$ cat config.mk
export PLATFORM = asap7
export DESIGN_NAME = activation_sequencer
export DESIGN_NICKNAME = d
export VERILOG_FILES = /design/src/rtl/activation_sequencer_pkg.sv /design/src/rtl/activation_sequencer_delay_line.sv /design/src/rtl/activation_sequencer.sv
export SDC_FILE = /design/constraint.sdc
export NUM_CORES = 1
export LEC_CHECK = 0
export ABC_AREA = 0
export BUFFER_PORTS_ARGS = -buffer_cell BUFx2_ASAP7_75t_R
export CAP_MARGIN = 20
export CELL_PAD_IN_SITES_DETAIL_PLACEMENT = 0
export CELL_PAD_IN_SITES_GLOBAL_PLACEMENT = 2
export CORE_ASPECT_RATIO = 0.5
export CORE_MARGIN = 1.5
export CORE_UTILIZATION = 42
export CORNER = BC
export DETAILED_ROUTE_END_ITERATION = 10
export GPL_TIMING_DRIVEN = 0
export PLACE_DENSITY_LB_ADDON = 0.1
export REMOVE_ABC_BUFFERS = 1
export SLEW_MARGIN = 20
export SYNTH_ARGS = -nofsm -noshare
export SYNTH_HDL_FRONTEND = slang
export SYNTH_SLANG_ARGS = --single-unit
$ cat constraint.sdc
# times in ps, capacitances in fF
create_clock -name clk -period 540 [get_ports clk]
set_clock_uncertainty 5 [all_clocks]
set_input_delay 108 -clock clk [delete_from_list [all_inputs] [get_ports clk]]
set_output_delay 108 -clock clk [all_outputs]
set_load 5 [all_outputs]
$ cat src/rtl/activation_sequencer_pkg.sv
// Shared definitions for the activation sequencer slice.
// Contents: activation function encodings, sequencer state enum, default
// address widths and matching address typedefs.
package activation_sequencer_pkg;

    // Activation function select shared with the activation datapath.
    typedef logic [1:0] ACTIVATION_BIT_TYPE;

    localparam ACTIVATION_BIT_TYPE NO_ACTIVATION = 2'b00;
    localparam ACTIVATION_BIT_TYPE RELU          = 2'b01;
    localparam ACTIVATION_BIT_TYPE SIGMOID       = 2'b10;

    // Default widths of the accumulator and unified-buffer address spaces.
    localparam int ACC_ADDR_WIDTH_DEFAULT = 9;
    localparam int BUF_ADDR_WIDTH_DEFAULT = 24;

    typedef logic [ACC_ADDR_WIDTH_DEFAULT-1:0] acc_addr_t;
    typedef logic [BUF_ADDR_WIDTH_DEFAULT-1:0] buf_addr_t;

    // Sequencer control states.
    typedef enum logic [1:0] {
        IDLE  = 2'd0,
        ISSUE = 2'd1,
        DRAIN = 2'd2
    } seq_state_t;

endpackage

$ cat src/rtl/activation_sequencer_delay_line.sv
// sequencer_delay_line: DEPTH-stage shift register of {valid, address} that
// carries issued buffer rows to the write port after the pipeline latency.
// Latency: exactly DEPTH cycles. No backpressure: one entry shifts per cycle.
// Ports: clk, rst (async, active high), in_valid/in_address (stage input),
//        out_valid/out_address (last stage).
module sequencer_delay_line #(
    parameter int DEPTH      = 5,
    parameter int ADDR_WIDTH = 24
) (
    input  logic                  clk,
    input  logic                  rst,
    input  logic                  in_valid,
    input  logic [ADDR_WIDTH-1:0] in_address,
    output logic                  out_valid,
    output logic [ADDR_WIDTH-1:0] out_address
);

    logic [DEPTH-1:0]      vld;
    logic [ADDR_WIDTH-1:0] addr [DEPTH];

    // Addresses only advance with a valid entry behind them, so the final
    // stage keeps presenting the last written address while idle.
    always_ff @(posedge clk or posedge rst) begin
        if (rst) begin
            vld <= '0;
            for (int k = 0; k < DEPTH; k++) begin
                addr[k] <= '0;
            end
        end else begin
            vld[0] <= in_valid;
            if (in_valid) begin
                addr[0] <= in_address;
            end
            for (int k = 1; k < DEPTH; k++) begin
                vld[k] <= vld[k-1];
                if (vld[k-1]) begin
                    addr[k] <= addr[k-1];
                end
            end
        end
    end

    assign out_valid   = vld[DEPTH-1];
    assign out_address = addr[DEPTH-1];

endmodule

$ cat src/rtl/activation_sequencer.sv
// activation_sequencer: accepts one activation instruction, streams
// accumulator reads, presents activation function/signedness and emits
// unified-buffer writes aligned to the accumulator+activation latency.
// Backpressure: instr_ready is high only in IDLE; one instruction at a time.
// Ports: instr_* (dispatcher handshake and fields), acc_read_* (accumulator),
//        activation_function/signed_not_unsigned (activation unit),
//        buf_write_* (unified buffer), busy/done (status).
// Optional: define ACTIVATION_SEQUENCER_PERF_EN to add saturating
//        perf_rows_written and perf_busy_cycles counters.
module activation_sequencer
    import activation_sequencer_pkg::*;
#(
    parameter int ACC_ADDR_WIDTH     = 9,
    parameter int BUF_ADDR_WIDTH     = 24,
    parameter int LENGTH_WIDTH       = 16,
    parameter int ACC_READ_LATENCY   = 2,
    parameter int ACTIVATION_LATENCY = 3
) (
    input  logic                      clk,
    input  logic                      rst,
    input  logic                      instr_valid,
    output logic                      instr_ready,
    input  logic [ACC_ADDR_WIDTH-1:0] instr_acc_address,
    input  logic [BUF_ADDR_WIDTH-1:0] instr_buf_address,
    input  logic [LENGTH_WIDTH-1:0]   instr_length,
    input  ACTIVATION_BIT_TYPE        instr_activation_function,
    input  logic                      instr_signed_not_unsigned,
    output logic                      acc_read_enable,
    output logic [ACC_ADDR_WIDTH-1:0] acc_read_address,
    output ACTIVATION_BIT_TYPE        activation_function,
    output logic                      signed_not_unsigned,
    output logic                      buf_write_enable,
    output logic [BUF_ADDR_WIDTH-1:0] buf_write_address,
    output logic                      busy,
`ifdef ACTIVATION_SEQUENCER_PERF_EN
    output logic [31:0]               perf_rows_written,
    output logic [31:0]               perf_busy_cycles,
`endif
    output logic                      done
);

    // Cycles from a read strobe to the matching activation output byte vector.
    localparam int L       = ACC_READ_LATENCY + ACTIVATION_LATENCY;
    localparam int DRAIN_W = $clog2(L + 1);

    seq_state_t                state, state_nxt;
    logic [LENGTH_WIDTH-1:0]   len_q, len_nxt;
    logic [LENGTH_WIDTH-1:0]   row_idx, row_idx_nxt;
    logic [DRAIN_W-1:0]        drain_cnt, drain_cnt_nxt;
    logic [ACC_ADDR_WIDTH-1:0] acc_ptr_nxt;
    logic [BUF_ADDR_WIDTH-1:0] buf_ptr, buf_ptr_nxt;
    ACTIVATION_BIT_TYPE        func_nxt;
    logic                      sign_nxt;
    logic                      done_nxt;

    // State and datapath registers.
    always_ff @(posedge clk or posedge rst) begin
        if (rst) begin
            state               <= IDLE;
            len_q               <= '0;
            row_idx             <= '0;
            drain_cnt           <= '0;
            acc_read_address    <= '0;
            buf_ptr             <= '0;
            activation_function <= NO_ACTIVATION;
            signed_not_unsigned <= 1'b0;
            done                <= 1'b0;
        end else begin
            state               <= state_nxt;
            len_q               <= len_nxt;
            row_idx             <= row_idx_nxt;
            drain_cnt           <= drain_cnt_nxt;
            acc_read_address    <= acc_ptr_nxt;
            buf_ptr             <= buf_ptr_nxt;
            activation_function <= func_nxt;
            signed_not_unsigned <= sign_nxt;
            done                <= done_nxt;
        end
    end

    // Next-state and next-register logic.
    always_comb begin
        state_nxt     = state;
        len_nxt       = len_q;
        row_idx_nxt   = row_idx;
        drain_cnt_nxt = drain_cnt;
        acc_ptr_nxt   = acc_read_address;
        buf_ptr_nxt   = buf_ptr;
        func_nxt      = activation_function;
        sign_nxt      = signed_not_unsigned;
        done_nxt      = 1'b0;

        case (state)
            IDLE: begin
                if (instr_valid) begin
                    func_nxt      = instr_activation_function;
                    sign_nxt      = instr_signed_not_unsigned;
                    len_nxt       = instr_length;
                    row_idx_nxt   = '0;
                    drain_cnt_nxt = '0;
                    if (instr_length == '0) begin
                        // Empty instruction: complete immediately, leave the
                        // address outputs holding their previous values.
                        done_nxt = 1'b1;
                    end else begin
                        state_nxt   = ISSUE;
                        acc_ptr_nxt = instr_acc_address;
                        buf_ptr_nxt = instr_buf_address;
                    end
                end
            end

            ISSUE: begin
                if (row_idx == len_q - LENGTH_WIDTH'(1)) begin
                    // Last row: pointers stay on it so the read address holds.
                    state_nxt     = DRAIN;
                    drain_cnt_nxt = '0;
                end else begin
                    row_idx_nxt = row_idx + LENGTH_WIDTH'(1);
                    acc_ptr_nxt = acc_read_address + ACC_ADDR_WIDTH'(1);
                    buf_ptr_nxt = buf_ptr + BUF_ADDR_WIDTH'(1);
                end
            end

            DRAIN: begin
                // Wait out the pipeline so done coincides with the last write
                // having been presented on the previous cycle.
                if (drain_cnt == DRAIN_W'(L - 1)) begin
                    state_nxt = IDLE;
                    done_nxt  = 1'b1;
                end else begin
                    drain_cnt_nxt = drain_cnt + DRAIN_W'(1);
                end
            end

            default: begin
                state_nxt = IDLE;
            end
        endcase
    end

    assign acc_read_enable = (state == ISSUE);
    assign busy            = (state != IDLE);
    assign instr_ready     = (state == IDLE) && !rst;

    // Each issued row's buffer address travels alongside the data latency.
    sequencer_delay_line #(
        .DEPTH      (L),
        .ADDR_WIDTH (BUF_ADDR_WIDTH)
    ) u_delay_line (
        .clk         (clk),
        .rst         (rst),
        .in_valid    (acc_read_enable),
        .in_address  (buf_ptr),
        .out_valid   (buf_write_enable),
        .out_address (buf_write_address)
    );

`ifdef ACTIVATION_SEQUENCER_PERF_EN
    always_ff @(posedge clk or posedge rst) begin
        if (rst) begin
            perf_rows_written <= '0;
            perf_busy_cycles  <= '0;
        end else begin
            if (buf_write_enable && (perf_rows_written != '1)) begin
                perf_rows_written <= perf_rows_written + 32'd1;
            end
            if (busy && (perf_busy_cycles != '1)) begin
                perf_busy_cycles <= perf_busy_cycles + 32'd1;
            end
        end
    end
`endif

endmodule
$ cat asap7_excerpts/config.mk
# Excerpt of asap7/config.mk
# The design's config.mk overrides what is set with ?=.
export DONT_USE_CELLS          = *x1p*_ASAP7* *xp*_ASAP7*
export DONT_USE_CELLS          += SDF* ICG*
export MIN_ROUTING_LAYER       ?= M2
export MIN_CLK_ROUTING_LAYER   ?= M4
export MAX_ROUTING_LAYER       ?= M7
$ cat asap7_excerpts/tech.lef
# Excerpt of asap7/lef/asap7_tech_1x_201209.lef
LAYER M1
  TYPE ROUTING ;
  DIRECTION VERTICAL ;
  PITCH 0.036 ;
  WIDTH 0.018 ;
END M1
LAYER M2
  TYPE ROUTING ;
  DIRECTION HORIZONTAL ;
  WIDTH 0.018 ;
  PITCH 0.045 0.036 ;
END M2
LAYER M3
  TYPE ROUTING ;
  DIRECTION VERTICAL ;
  PITCH 0.036 ;
  WIDTH 0.018 ;
END M3
LAYER M4
  TYPE ROUTING ;
  DIRECTION HORIZONTAL ;
  PITCH 0.048 ;
  WIDTH 0.024 ;
END M4
LAYER M5
  TYPE ROUTING ;
  DIRECTION VERTICAL ;
  PITCH 0.048 ;
  WIDTH 0.024 ;
END M5
LAYER M6
  TYPE ROUTING ;
  DIRECTION HORIZONTAL ;
  PITCH 0.064 ;
  WIDTH 0.032 ;
END M6
LAYER M7
  TYPE ROUTING ;
  DIRECTION VERTICAL ;
  PITCH 0.064 ;
  WIDTH 0.032 ;
  TYPE ROUTING ;
  DIRECTION VERTICAL ;
END M7
# Excerpt of asap7/lef/asap7sc7p5t_28_R_1x_220121a.lef
SITE asap7sc7p5t
  CLASS CORE ;
  SIZE 0.054 BY 0.270 ;
END asap7sc7p5t
$ cat asap7_excerpts/setRC.tcl
# Excerpt of asap7/setRC.tcl
# Resistance in kohm and capacitance in fF, per um of wire. Final timing uses extracted values instead.
set_layer_rc -layer M2 -resistance 4.62311E-02 -capacitance 1.84542E-01
set_layer_rc -layer M3 -resistance 3.63251E-02 -capacitance 1.53955E-01
set_layer_rc -layer M4 -resistance 2.03083E-02 -capacitance 1.89434E-01
set_layer_rc -layer M5 -resistance 1.93005E-02 -capacitance 1.71593E-01
set_layer_rc -layer M6 -resistance 1.18619E-02 -capacitance 1.76146E-01
set_layer_rc -layer M7 -resistance 1.25311E-02 -capacitance 1.47030E-01
set_wire_rc -signal -resistance 3.23151E-02 -capacitance 1.73323E-01
set_wire_rc -clock -resistance 5.13971E-02 -capacitance 1.44549E-01
$ cat asap7_excerpts/cells.lib
/* Excerpt of the cell library that the flow read, with its values unchanged. Cells: for some kinds
   of gate, the type with the most total area after synthesis (run 1). Some cells of the worst setup
   path after layout (run 1) are included. Delay tables are given for some arcs of that path, cut to
   the rows and columns near its slews and loads. Units and nominal conditions, the same in each
   file, are given once. Everything else is left out. */
/* asap7/lib/NLDM/asap7sc7p5t_AO_RVT_FF_nldm_211120.lib.gz */
library (asap7sc7p5t_AO_RVT_FF_nldm_211120) {
  delay_model : table_lookup;
  capacitive_load_unit (1,ff);
  leakage_power_unit : "1pW";
  time_unit : "1ps";
  voltage_unit : "1V";
  nom_temperature : 0;
  nom_voltage : 0.77;
  operating_conditions (PVT_0P77V_0C) {
    process : 1;
    temperature : 0;
    voltage : 0.77;
  }
  cell (AOI21x1_ASAP7_75t_R) {
    area : 0.11664;
    leakage_power () {
      value : 80.7926;
    }
    pin (Y) {
      direction : output;
      function : "(!A1 * !B) + (!A2 * !B)";
    }
    pin (A1) {
      direction : input;
      capacitance : 1.23979;
    }
    pin (A2) {
      direction : input;
      capacitance : 1.08977;
    }
    pin (B) {
      direction : input;
      capacitance : 1.24162;
    }
  }
}
/* asap7/lib/NLDM/asap7sc7p5t_INVBUF_RVT_FF_nldm_220122.lib.gz */
library (asap7sc7p5t_INVBUF_RVT_FF_nldm_211120) {
  lu_table_template (delay_template_7x7_x1) {
    variable_1 : input_net_transition;
    variable_2 : total_output_net_capacitance;
  }
  cell (BUFx12f_ASAP7_75t_R) {
    area : 0.26244;
    pin (Y) {
      direction : output;
      function : "A";
      timing () {
        related_pin : "A";
        timing_sense : positive_unate;
        timing_type : combinational;
        cell_fall (delay_template_7x7_x1) {
          index_1 ("5, 10, 20, 40, 80");
          index_2 ("11.52, 23.04, 46.08");
          values ( \
            "13.9989, 16.9135, 22.1278", \
            "15.603, 18.5397, 23.7199", \
            "18.6264, 21.5805, 26.7748", \
            "23.0763, 26.1282, 31.413", \
            "29.3252, 32.5475, 37.9913" \
          );
        }
      }
    }
    pin (A) {
      direction : input;
      capacitance : 2.60175;
    }
  }
  cell (BUFx2_ASAP7_75t_R) {
    area : 0.0729;
    pin (Y) {
      direction : output;
      function : "A";
      timing () {
        related_pin : "A";
        timing_sense : positive_unate;
        timing_type : combinational;
        cell_fall (delay_template_7x7_x1) {
          index_1 ("20, 40");
          index_2 ("1.44, 2.88, 5.76, 11.52");
          values ( \
            "18.1586, 20.3794, 24.1683, 31.066", \
            "22.9131, 25.2633, 29.1814, 36.1697" \
          );
        }
      }
    }
    pin (A) {
      direction : input;
      capacitance : 0.577042;
    }
  }
  cell (INVx2_ASAP7_75t_R) {
    area : 0.05832;
    pin (Y) {
      direction : output;
      function : "!A";
      timing () {
        related_pin : "A";
        timing_sense : negative_unate;
        timing_type : combinational;
        cell_fall (delay_template_7x7_x1) {
          index_1 ("80, 160, 320");
          index_2 ("11.52, 23.04");
          values ( \
            "35.3561, 52.8341", \
            "45.5245, 69.041", \
            "58.4144, 90.0868" \
          );
        }
      }
    }
    pin (A) {
      direction : input;
      capacitance : 1.32045;
    }
  }
}
/* asap7/lib/NLDM/asap7sc7p5t_OA_RVT_FF_nldm_211120.lib.gz */
library (asap7sc7p5t_OA_RVT_FF_nldm_211120) {
  cell (OA21x2_ASAP7_75t_R) {
    area : 0.10206;
    leakage_power () {
      value : 118.393;
    }
    pin (Y) {
      direction : output;
      function : "(A1 * B) + (A2 * B)";
    }
    pin (A1) {
      direction : input;
      capacitance : 0.618357;
    }
    pin (A2) {
      direction : input;
      capacitance : 0.64849;
    }
    pin (B) {
      direction : input;
      capacitance : 0.636321;
    }
  }
}
/* asap7/lib/NLDM/asap7sc7p5t_SIMPLE_RVT_FF_nldm_211120.lib.gz */
library (asap7sc7p5t_SIMPLE_RVT_FF_nldm_250407) {
  lu_table_template (delay_template_7x7) {
    variable_1 : input_net_transition;
    variable_2 : total_output_net_capacitance;
  }
  cell (AND2x2_ASAP7_75t_R) {
    area : 0.08748;
    cell_leakage_power : 91.3895;
    leakage_power () {
      value : 91.3895;
    }
    pin (Y) {
      direction : output;
      function : "(A * B)";
    }
    pin (A) {
      direction : input;
      capacitance : 0.565527;
    }
    pin (B) {
      direction : input;
      capacitance : 0.577011;
    }
  }
  cell (NAND2x1_ASAP7_75t_R) {
    area : 0.08748;
    cell_leakage_power : 73.0228;
    leakage_power () {
      value : 73.0228;
    }
    pin (Y) {
      direction : output;
      function : "(!A) + (!B)";
    }
    pin (A) {
      direction : input;
      capacitance : 1.07898;
    }
    pin (B) {
      direction : input;
      capacitance : 1.08055;
    }
  }
  cell (NAND2x2_ASAP7_75t_R) {
    area : 0.1458;
    pin (Y) {
      direction : output;
      function : "(!A) + (!B)";
      timing () {
        related_pin : "B";
        timing_sense : negative_unate;
        timing_type : combinational;
        cell_rise (delay_template_7x7) {
          index_1 ("80, 160");
          index_2 ("11.52, 23.04");
          values ( \
            "42.9056, 61.3501", \
            "58.3301, 82.613" \
          );
        }
      }
    }
    pin (A) {
      direction : input;
      capacitance : 2.09909;
    }
    pin (B) {
      direction : input;
      capacitance : 2.22176;
    }
  }
}
/* asap7/lib/NLDM/asap7sc7p5t_SEQ_RVT_FF_nldm_220123.lib */
library (asap7sc7p5t_SEQ_RVT_FF_nldm_220123) {
  lu_table_template (delay_template_7x7) {
    variable_1 : input_net_transition;
    variable_2 : total_output_net_capacitance;
  }
  cell (DFFASRHQNx1_ASAP7_75t_R) {
    area : 0.37908;
    leakage_power () {
      value : 190.671;
    }
    pin (QN) {
      direction : output;
      function : "IQN";
      timing () {
        related_pin : "CLK";
        timing_sense : non_unate;
        timing_type : rising_edge;
        cell_rise (delay_template_7x7) {
          index_1 ("10, 20, 40");
          index_2 ("5.76, 11.52, 23.04");
          values ( \
            "57.5094, 74.0094, 104.727", \
            "60.2201, 76.7139, 107.432", \
            "64.1477, 80.6348, 111.372" \
          );
        }
      }
    }
    pin (CLK) {
      direction : input;
      capacitance : 0.503152;
    }
    pin (D) {
      direction : input;
      capacitance : 0.623429;
    }
    pin (RESETN) {
      direction : input;
      capacitance : 0.802909;
    }
    pin (SETN) {
      direction : input;
      capacitance : 1.16446;
    }
    ff (IQN,IQNN) {
      clear : "!SETN";
      clocked_on : "CLK";
      next_state : "!D";
      preset : "!RESETN";
    }
  }
}
======== The excerpt's cells in the synthesized netlist (run 1) ========
instances and area
  library cell                   count  area of all instances (um2)
  DFFASRHQNx1                    199    75.437
  AOI21x1                        103    12.014
  OA21x2                         80     8.165
  AND2x2                         74     6.474
  NAND2x1                        62     5.424
  BUFx2                          73     5.322
  NAND2x2                        1      0.146
  INVx2                          1      0.058
  types not in the excerpt (30)  399    37.427
  all cells                      992    150.466

======== Slew, load and delay along the final worst setup path (run 1) ========
Extracted parasitics: loads include the wires, and delays are computed at the effective capacitance, not at the whole load.
launch
  path type ............................... register to output
  launch clock arrival .................... 60.4 ps
arcs
  library cell  arc        edges         input wire delay (ps)  slew at the input (ps)  load capacitance (fF)  cell delay (ps)  arrival at the output (ps)
  DFFASRHQNx1   CLK -> QN  rise -> rise  0.0                    12.0                    12.56                  76.6             137.0
  INVx1         A -> Y     rise -> fall  0.9                    85.2                    20.01                  72.9             210.9
  NAND2x2       B -> Y     fall -> rise  1.5                    116.3                   17.45                  58.1             270.4
  INVx2         A -> Y     rise -> fall  1.9                    88.3                    16.38                  41.6             313.9
  BUFx12f       A -> Y     fall -> fall  0.7                    64.8                    21.63                  28.0             342.7
  BUFx12f       A -> Y     fall -> fall  1.8                    19.0                    19.09                  17.0             361.5
  BUFx2         A -> Y     fall -> fall  7.5                    27.7                    5.36                   25.1             394.2
end of the path
  arrival time ............................ 394.9 ps
  data required time ...................... 427.0 ps
  path slack .............................. 32.1 ps

==> impl_results.md, run 1 <==
- Routed WL: 2.90 mm
- Slew Viols, Final: 0
- Grt M4 use: 0.0195
- Die area: approximately 500 um2
- Slew headroom: 0.278
- Synth cell count leaders: DFFASRHQNx1, AOI21x1, INVx1
- Worst slew pin tran: 231 ps
- Routability congestion estimate: ~0.54
- Die X: ~30 um
- Row Count: 49
- Area Growth Syn to Fin: 16.5%
- Internal reg-to-reg setup slack: roughly 120 ps
- # IOs: 96
- Final net count: 1287
- Worst-skew pair later-pin latency: roughly 66 ps
- Post-route ant nets: 0
- Tcrit/Tclk final: 0.941
- Via density: 6.96
- Via count: between 9000 and 10000
- Seq/Total Area, Yosys: 0.501
- Ys Warns: 1
- Leading register cell type out of synthesis: DFFASRHQNx1
- Largest net degree at the start of global routing: 50
- Critical R2R Launch: len_q[0]
- Setup violators final: 0
- Max cap viols: 0
- Worst R2R Path Depth: 8
- FF-to-FF End: buf_ptr[5]
- M3 Routed Length: 1.46 mm
- Synthesized flop and latch total: 199
- Distinct cells, synth: 38
- Path type of the worst min-delay path: flip-flop to flip-flop
- Initial Util: 0.425
- Clk buf depth: 2
- CTS Root Cell: BUFx8
- Startpoint Class: flip-flop
- Cts bufs inserted: 17
- Synth area leader: DFFASRHQNx1
- First-pass DRT Iterations: 5
- Finished Layout Cells: ~1400
- Wire per inst: 2.12 um
- GRT M2 Usage: 0.170
- Critical Path RT: ~430 ps
- Leak: 85.5 nW
- Total power: 1.86 mW
- Overall routing resource usage: 0.0742
- CP arrival: 395 ps
- Total gr overflow: 0
- Power per Cell Area: 10600 nW/um2
- RSZ-0062 raised after global routing: no
- Antenna diodes: 0
- Placed instance count: 1336
- DRT iter0 DRCs: 178
- Chip height: about 16 um
- Clock Pin Slew Worst Setup and Hold Paths: 14 ps
- Fmax: 1.97 GHz
- Setup TNS: 0 ps
- Hold endpoint: u_delay_line.addr[32]
- H-tree Lvls: 4
- Worst setup path start: state[0]
- M3 Use GR: 0.152
- Hold path depth: 1
- Max IR drop VDD: 0.00357 V
- Fin area: 175 um2
- DR DRC count: 0
- Outcome: complete, no violations
- FFs w/ async S/R, synth: 1.00
- CP max FO: 19
- DPL Wire Length: about 2.0 mm
- Placement Cell Area: 166 um2
- Vias in the first global route: 9022
- Post-Synthesis Cells: ~990
- First-pass GRT wire length: 4.70 mm
- Post-CTS setup buffer count: 0
- CTS tree: done
- Top cells by area, synth: DFFASRHQNx1, AOI21x1, OA21x2
- Resized Gates After CTS: 0
- Top cell type's share of synthesized area: 0.501
- M4 routed WL: 151 um
- WS Path Type: flip-flop to primary output
- Final hold vios: 0
- Share of cells above drive strength 1: 0.291
- Wl on M2: ~1.2 mm
- Port Buf Inserts: 95
- Clk sinks: 199
- Post-CTS Hold Buffers: 0
- CP Capture Type: primary output
- Core area: 354 um2
- Min-delay src: u_delay_line.addr[56]
- Clock period minus worst slack: 508 ps
- Worst hold margin: 26.2 ps
- Busiest layer in global routing: M2
- Netlist Area Pre-Place: 150 um2
- Synthesized area per cell: approximately 0.15 um2
- Most numerous cell in the Yosys netlist: DFFASRHQNx1
sequential cells by signal, summed over array words and instances (netlist names):
signal,flops
len_q,16
drain_cnt,3
activation_function,2
u_delay_line.addr,96
u_delay_line.vld,5
acc_read_address,9
row_idx,16
signed_not_unsigned,1
buf_ptr,24
state,2
done,1
u_delay_line.out_address,24
through the flow:
stage | setup WS (ps) | utilization
final | 32.1 | 0.496
after global routing | 18.3 | 0.496
after CTS | 34.4 | 0.496
after detailed placement | 98.1 | 0.470
after global placement | -295 | 0.461
after floorplan | -91.9 | -
power breakdown:
part           switching (mW)  internal (mW)
clock                   0.268          0.309
sequential              0.134          0.685
combinational           0.226          0.233
total                   0.628           1.23
cell families after synthesis:
group,after synthesis,share of synthesized area
AOI/OAI and AO/OA,292,0.222
xor gates and xnor gates,20,0.0213
buffers and inverters,184,0.0730
DFF,199,0.501
other,1,0.000291
and+or+nand+nor,296,0.182
worst max-delay path, cell delays in order (launching register included):
cell and delay (ps):
DFFASRHQNx1 77, INVx1 73, NAND2x2 58, INVx2 42, BUFx12f 28, BUFx12f 17
BUFx2 25
how the worst max path moves through the flow:
stage	to	slack, ps	cells past startpoint
floorplan	acc_read_enable	-92	3
CTS	acc_read_enable	34	6
global placement	acc_read_enable	-295	4
finish	acc_read_enable	32	6
detailed placement	acc_read_enable	98	6
global route	acc_read_enable	18	6
area by class of cell:
cell class | count | area, um2
Tap cell | 123 | 3.59
Inverter | 101 | 4.49
Sequential cell | 199 | 75.4
Multi-Input combinational cell | 608 | 64.1
Fill cell | 1853 | 178
Timing Repair Buffer | 106 | 10.0
Tie cell | 199 | 8.70
Clock buffer | 17 | 5.31
Clock inverter | 15 | 3.69
cells in the final DEF (no fill, tap or decap), types with 3 or more instances in the layout:
cell / instances
NAND3x1: 4
AO32x1: 9
OR4x1: 15
OR5x1: 7
OA22x2: 6
DFFASRHQNx1: 199
NOR2x1: 25
OA21x2: 80
TIEHIx1: 199
AND3x1: 47
NAND2x1: 61
BUFx16f: 23
OR3x1: 27
INVx2: 3
OAI22x1: 16
CKINVDCx8: 4
INVx1: 97
OR2x2: 16
OAI21x1: 6
OA211x2: 18
CKINVDCx5p33: 4
INVx3: 3
AO22x1: 7
XNOR2x2: 16
XOR2x2: 4
AND4x1: 13
AOI22x1: 7
AO21x1: 30
BUFx2: 95
AO221x1: 7
AND2x2: 74
AOI21x1: 103
metal layers:
layer  vias to the layer above  part of all wire
M1                        3628                 -
M3                         349              0.50
M5                           0             0.033
M7                           -                 0
M4                          95             0.052
M2                        5448              0.41
M6                           0                 0
Power figures use the tool's default switching activity.
==> run 2: changes to the inputs <==
ABC_AREA = 1   (was 0)
CORE_UTILIZATION = 41   (was 42)
==> impl_results.md, run 2 <==
- Chip height: 17.2 um (was 16.4 um)
- Distinct cells, synth: 28 (was 38)
- Final net count: 1491 (was 1287)
- Logic pwr share: 0.518 (was 0.247)
- Clock period minus worst slack: 452 ps (was 508 ps)
- Most flop-heavy register: u_delay_line.addr (unchanged)
- Worst-path cell chain: NAND2x2 -> NOR2x2 -> NAND2x1 -> XNOR2x2 -> NAND2x1 -> NOR2x1 -> NAND2x1 -> NOR2x1 -> NAND2x1 -> OAI21x1 -> NAND2x1 -> NAND2x1 -> OAI21x1 (was INVx1 -> NAND2x2 -> INVx2 -> BUFx12f -> BUFx12f -> BUFx2)
- Path type of the worst min-delay path: flip-flop to flip-flop (unchanged)
- Ys Warns: 1 (unchanged)
- Clock network power share: 0.159 (was 0.311)
- Top cells by area, synth: DFFASRHQNx1, NAND2x1, NOR2x1 (was DFFASRHQNx1, AOI21x1, OA21x2)
- Row Count: 52 (was 49)
- Tcrit/Tclk final: 0.837 (was 0.941)
- Via count: 10329 (was 9520)
- Hold endpoint: u_delay_line.addr[40] (was u_delay_line.addr[32])
- Post-route ant nets: 0 (unchanged)
- Critical path buffers and inverters: 0 (was 5)
- Placement Cell Area: 183 um2 (was 166 um2)
- Slowest-stage cell, CP: NAND2x1 (was DFFASRHQNx1)
- Max IR drop VDD: 0.00472 V (was 0.00357 V)
- Setup TNS: 0 ps (unchanged)
- CP Capture Type: flip-flop (was primary output)
- Die area: 538 um2 (was 488 um2)
- Critical Path RT: 577 ps (was 427 ps)
- Leading register cell type out of synthesis: DFFASRHQNx1 (unchanged)
- CTS tree: done (unchanged)
- Overall routing resource usage: 0.0730 (was 0.0742)
- Final hold vios: 0 (unchanged)
- Port Buf Inserts: 95 (unchanged)
- Seq pwr share: 0.323 (was 0.441)
- Wire per inst: 2.01 um (was 2.12 um)
- Vias in the first global route: 9571 (was 9022)
- Min-delay src: u_delay_line.addr[64] (was u_delay_line.addr[56])
- Share of cells above drive strength 1: 0.195 (was 0.291)
- Synth area leader: DFFASRHQNx1 (unchanged)
- RSZ-0062 raised after global routing: no (unchanged)
- Antenna diodes: 0 (unchanged)
- Clk sinks: 199 (unchanged)
- Die X: 31.3 um (was 29.8 um)
- # IOs: 96 (unchanged)
- FF-to-FF End: row_idx[14] (was buf_ptr[5])
- Largest net degree at the start of global routing: 50 (unchanged)
- Setup violators final: 0 (unchanged)
- Via density: 6.54 (was 6.96)
- WS Path Type: flip-flop to flip-flop (was flip-flop to primary output)
- DRT iter0 DRCs: 205 (was 178)
- Critical R2R Launch: len_q[0] (unchanged)
- Area taken by multi-input logic gates: 76.2 um2 (was 64.1 um2)
- Outcome: complete, no violations (unchanged)
- Most numerous cell in the Yosys netlist: DFFASRHQNx1 (unchanged)
- Synthesized area per cell: 0.139 um2 (was 0.152 um2)
- First-pass DRT Iterations: 4 (was 5)
- Hold path depth: 1 (unchanged)
- Psw: 1.60 mW (was 0.628 mW)
- Top cell type's share of synthesized area: 0.459 (was 0.501)
- CTS Root Cell: BUFx8 (unchanged)
- Slew headroom: 0.492 (was 0.278)
- Routability congestion estimate: 0.530 (was 0.543)
- Register area: 75.4 um2 (unchanged)
- Slew Viols, Final: 0 (unchanged)
- Seq/Total Area, Yosys: 0.459 (was 0.501)
- Commonest non-fill, non-tap cells in the layout: DFFASRHQNx1, TIEHIx1, INVx1, NAND2x1, NOR2x1 (was DFFASRHQNx1, TIEHIx1, AOI21x1, INVx1, BUFx2)
- Core area: 397 um2 (was 354 um2)
- Leak: 93.3 nW (was 85.5 nW)
- Internal reg-to-reg setup slack: 88 ps (was 118 ps)
- Clk buf depth: 2 (unchanged)
- CP dominant cell by count: NAND2x1 (was BUFx12f)
- FFs w/ async S/R, synth: 1.00 (unchanged)
- Post-CTS Hold Buffers: 0 (unchanged)
- Post-CTS setup buffer count: 0 (unchanged)
- Power per Cell Area: 19000 nW/um2 (was 10600 nW/um2)
- Worst slew pin tran: 163 ps (was 231 ps)
- DR DRC count: 0 (unchanged)
- Synthesized flop and latch total: 199 (unchanged)
- Cts bufs inserted: 17 (unchanged)
- Fmax: 2.21 GHz (was 1.97 GHz)
- Worst R2R Path Depth: 13 (was 8)
- Post-Synthesis Cells: 1184 (was 992)
- CP max FO: 17 (was 19)
- Routed WL: 3.17 mm (was 2.90 mm)
- Startpoint Class: flip-flop (unchanged)
- Total gr overflow: 0 (unchanged)
- First-pass GRT wire length: 5.07 mm (was 4.70 mm)
- H-tree Lvls: 4 (unchanged)
- Area Growth Syn to Fin: 17.1% (was 16.5%)
- Fin area: 193 um2 (was 175 um2)
- Power Internal: 2.06 mW (was 1.23 mW)
- Sw frac: 0.437 (was 0.338)
- Resized Gates After CTS: 0 (unchanged)
- CP max stage delay: 98 ps (was 77 ps)
- Clock Pin Slew Worst Setup and Hold Paths: 14 ps (about the same)
- Number of fill cells in the layout: 2120 (was 1853)
- Top Family by Delay on Critical Path: simple AND/OR/NAND/NOR gates (was buffers and inverters)
- Worst-skew pair later-pin latency: 66 ps (about the same)
- CP arrival: 490 ps (was 395 ps)
- Max cap viols: 0 (unchanged)
- Netlist Area Pre-Place: 164 um2 (was 150 um2)
- Initial Util: 0.414 (was 0.425)
- Largest register FFs: 96 (unchanged)
- Worst hold margin: 28.7 ps (was 26.2 ps)
- DPL Wire Length: 2.26 mm (was 2.04 mm)
- Synth cell count leaders: DFFASRHQNx1, INVx1, NAND2x1, NOR2x1, AO21x1 (was DFFASRHQNx1, AOI21x1, INVx1)
==> run 2: changes by cell type in the layout (fill, tap and decap cells not counted), sizes merged, moves of 33 or more <==
cell	before	now
AO21	30	115
AOI21	103	70
INV	106	156
NAND2	63	149
NOR2	25	148
OA21	80	7
OAI21	6	59
==> run 2: layout make-up <==
type	instances	share of cell area
multi-input combinational	749	0.396
sequential	199	0.392
timing repair buffer	120	0.0684
tie	199	0.0452
inverter	150	0.0344
clock buffer	18	0.0279
tap	131	0.0198
clock inverter	14	0.0170
==> run 2: logic make-up after synthesis <==
kind of cell | share of synthesized area
AND/OR/NAND/NOR | 0.245
AO/OA/AOI/OAI | 0.177
buffers and inverters | 0.0785
flip-flops | 0.459
XOR/XNOR | 0.0410
other | 0.000266
==> run 2: stage by stage <==
stage	instances	setup WS (ps)	utilization	power [mW]
floorplan	1297	-201	-	2.76
global placement	1523	-383	0.447	3.07
finish	1580	87.8	0.485	3.66
detailed placement	1544	94.4	0.461	3.09
CTS	1576	87.4	0.483	3.68
global route	1580	69.0	0.485	3.81
==> run 2: worst max-delay path by stage <==
stage                         from     endpoint  cells past startpoint
after global placement         rst  instr_ready                      4
after global routing      len_q[0]  buf_ptr[17]                     16
after detailed placement  len_q[0]  row_idx[14]                     13
final                     len_q[0]  row_idx[14]                     13
after floorplan                rst  instr_ready                      2
after CTS                 len_q[0]  row_idx[14]                     13
==> run 2: power by group through the flow <==
| stage | clock network (mW) | registers (mW) | logic [mW] |
|---|---|---|---|
| final | 0.584 | 1.18 | 1.90 |
| after global routing | 0.611 | 1.20 | 2.00 |
| after CTS | 0.594 | 1.19 | 1.90 |
| after detailed placement | 0 | 1.20 | 1.89 |
| after global placement | 0 | 1.23 | 1.84 |
| after floorplan | 0 | 1.18 | 1.58 |
==> run 2: layer usage <==
metal | GRT usage | up-vias | wire (um)
M6 | 0 | 0 | 0
M2 | 0.179 | 5894 | 1370
M1 | - | 4006 | -
M4 | 0.0204 | 100 | 157
M5 | 0.0161 | 0 | 87
M7 | 0 | - | 0
M3 | 0.142 | 329 | 1550
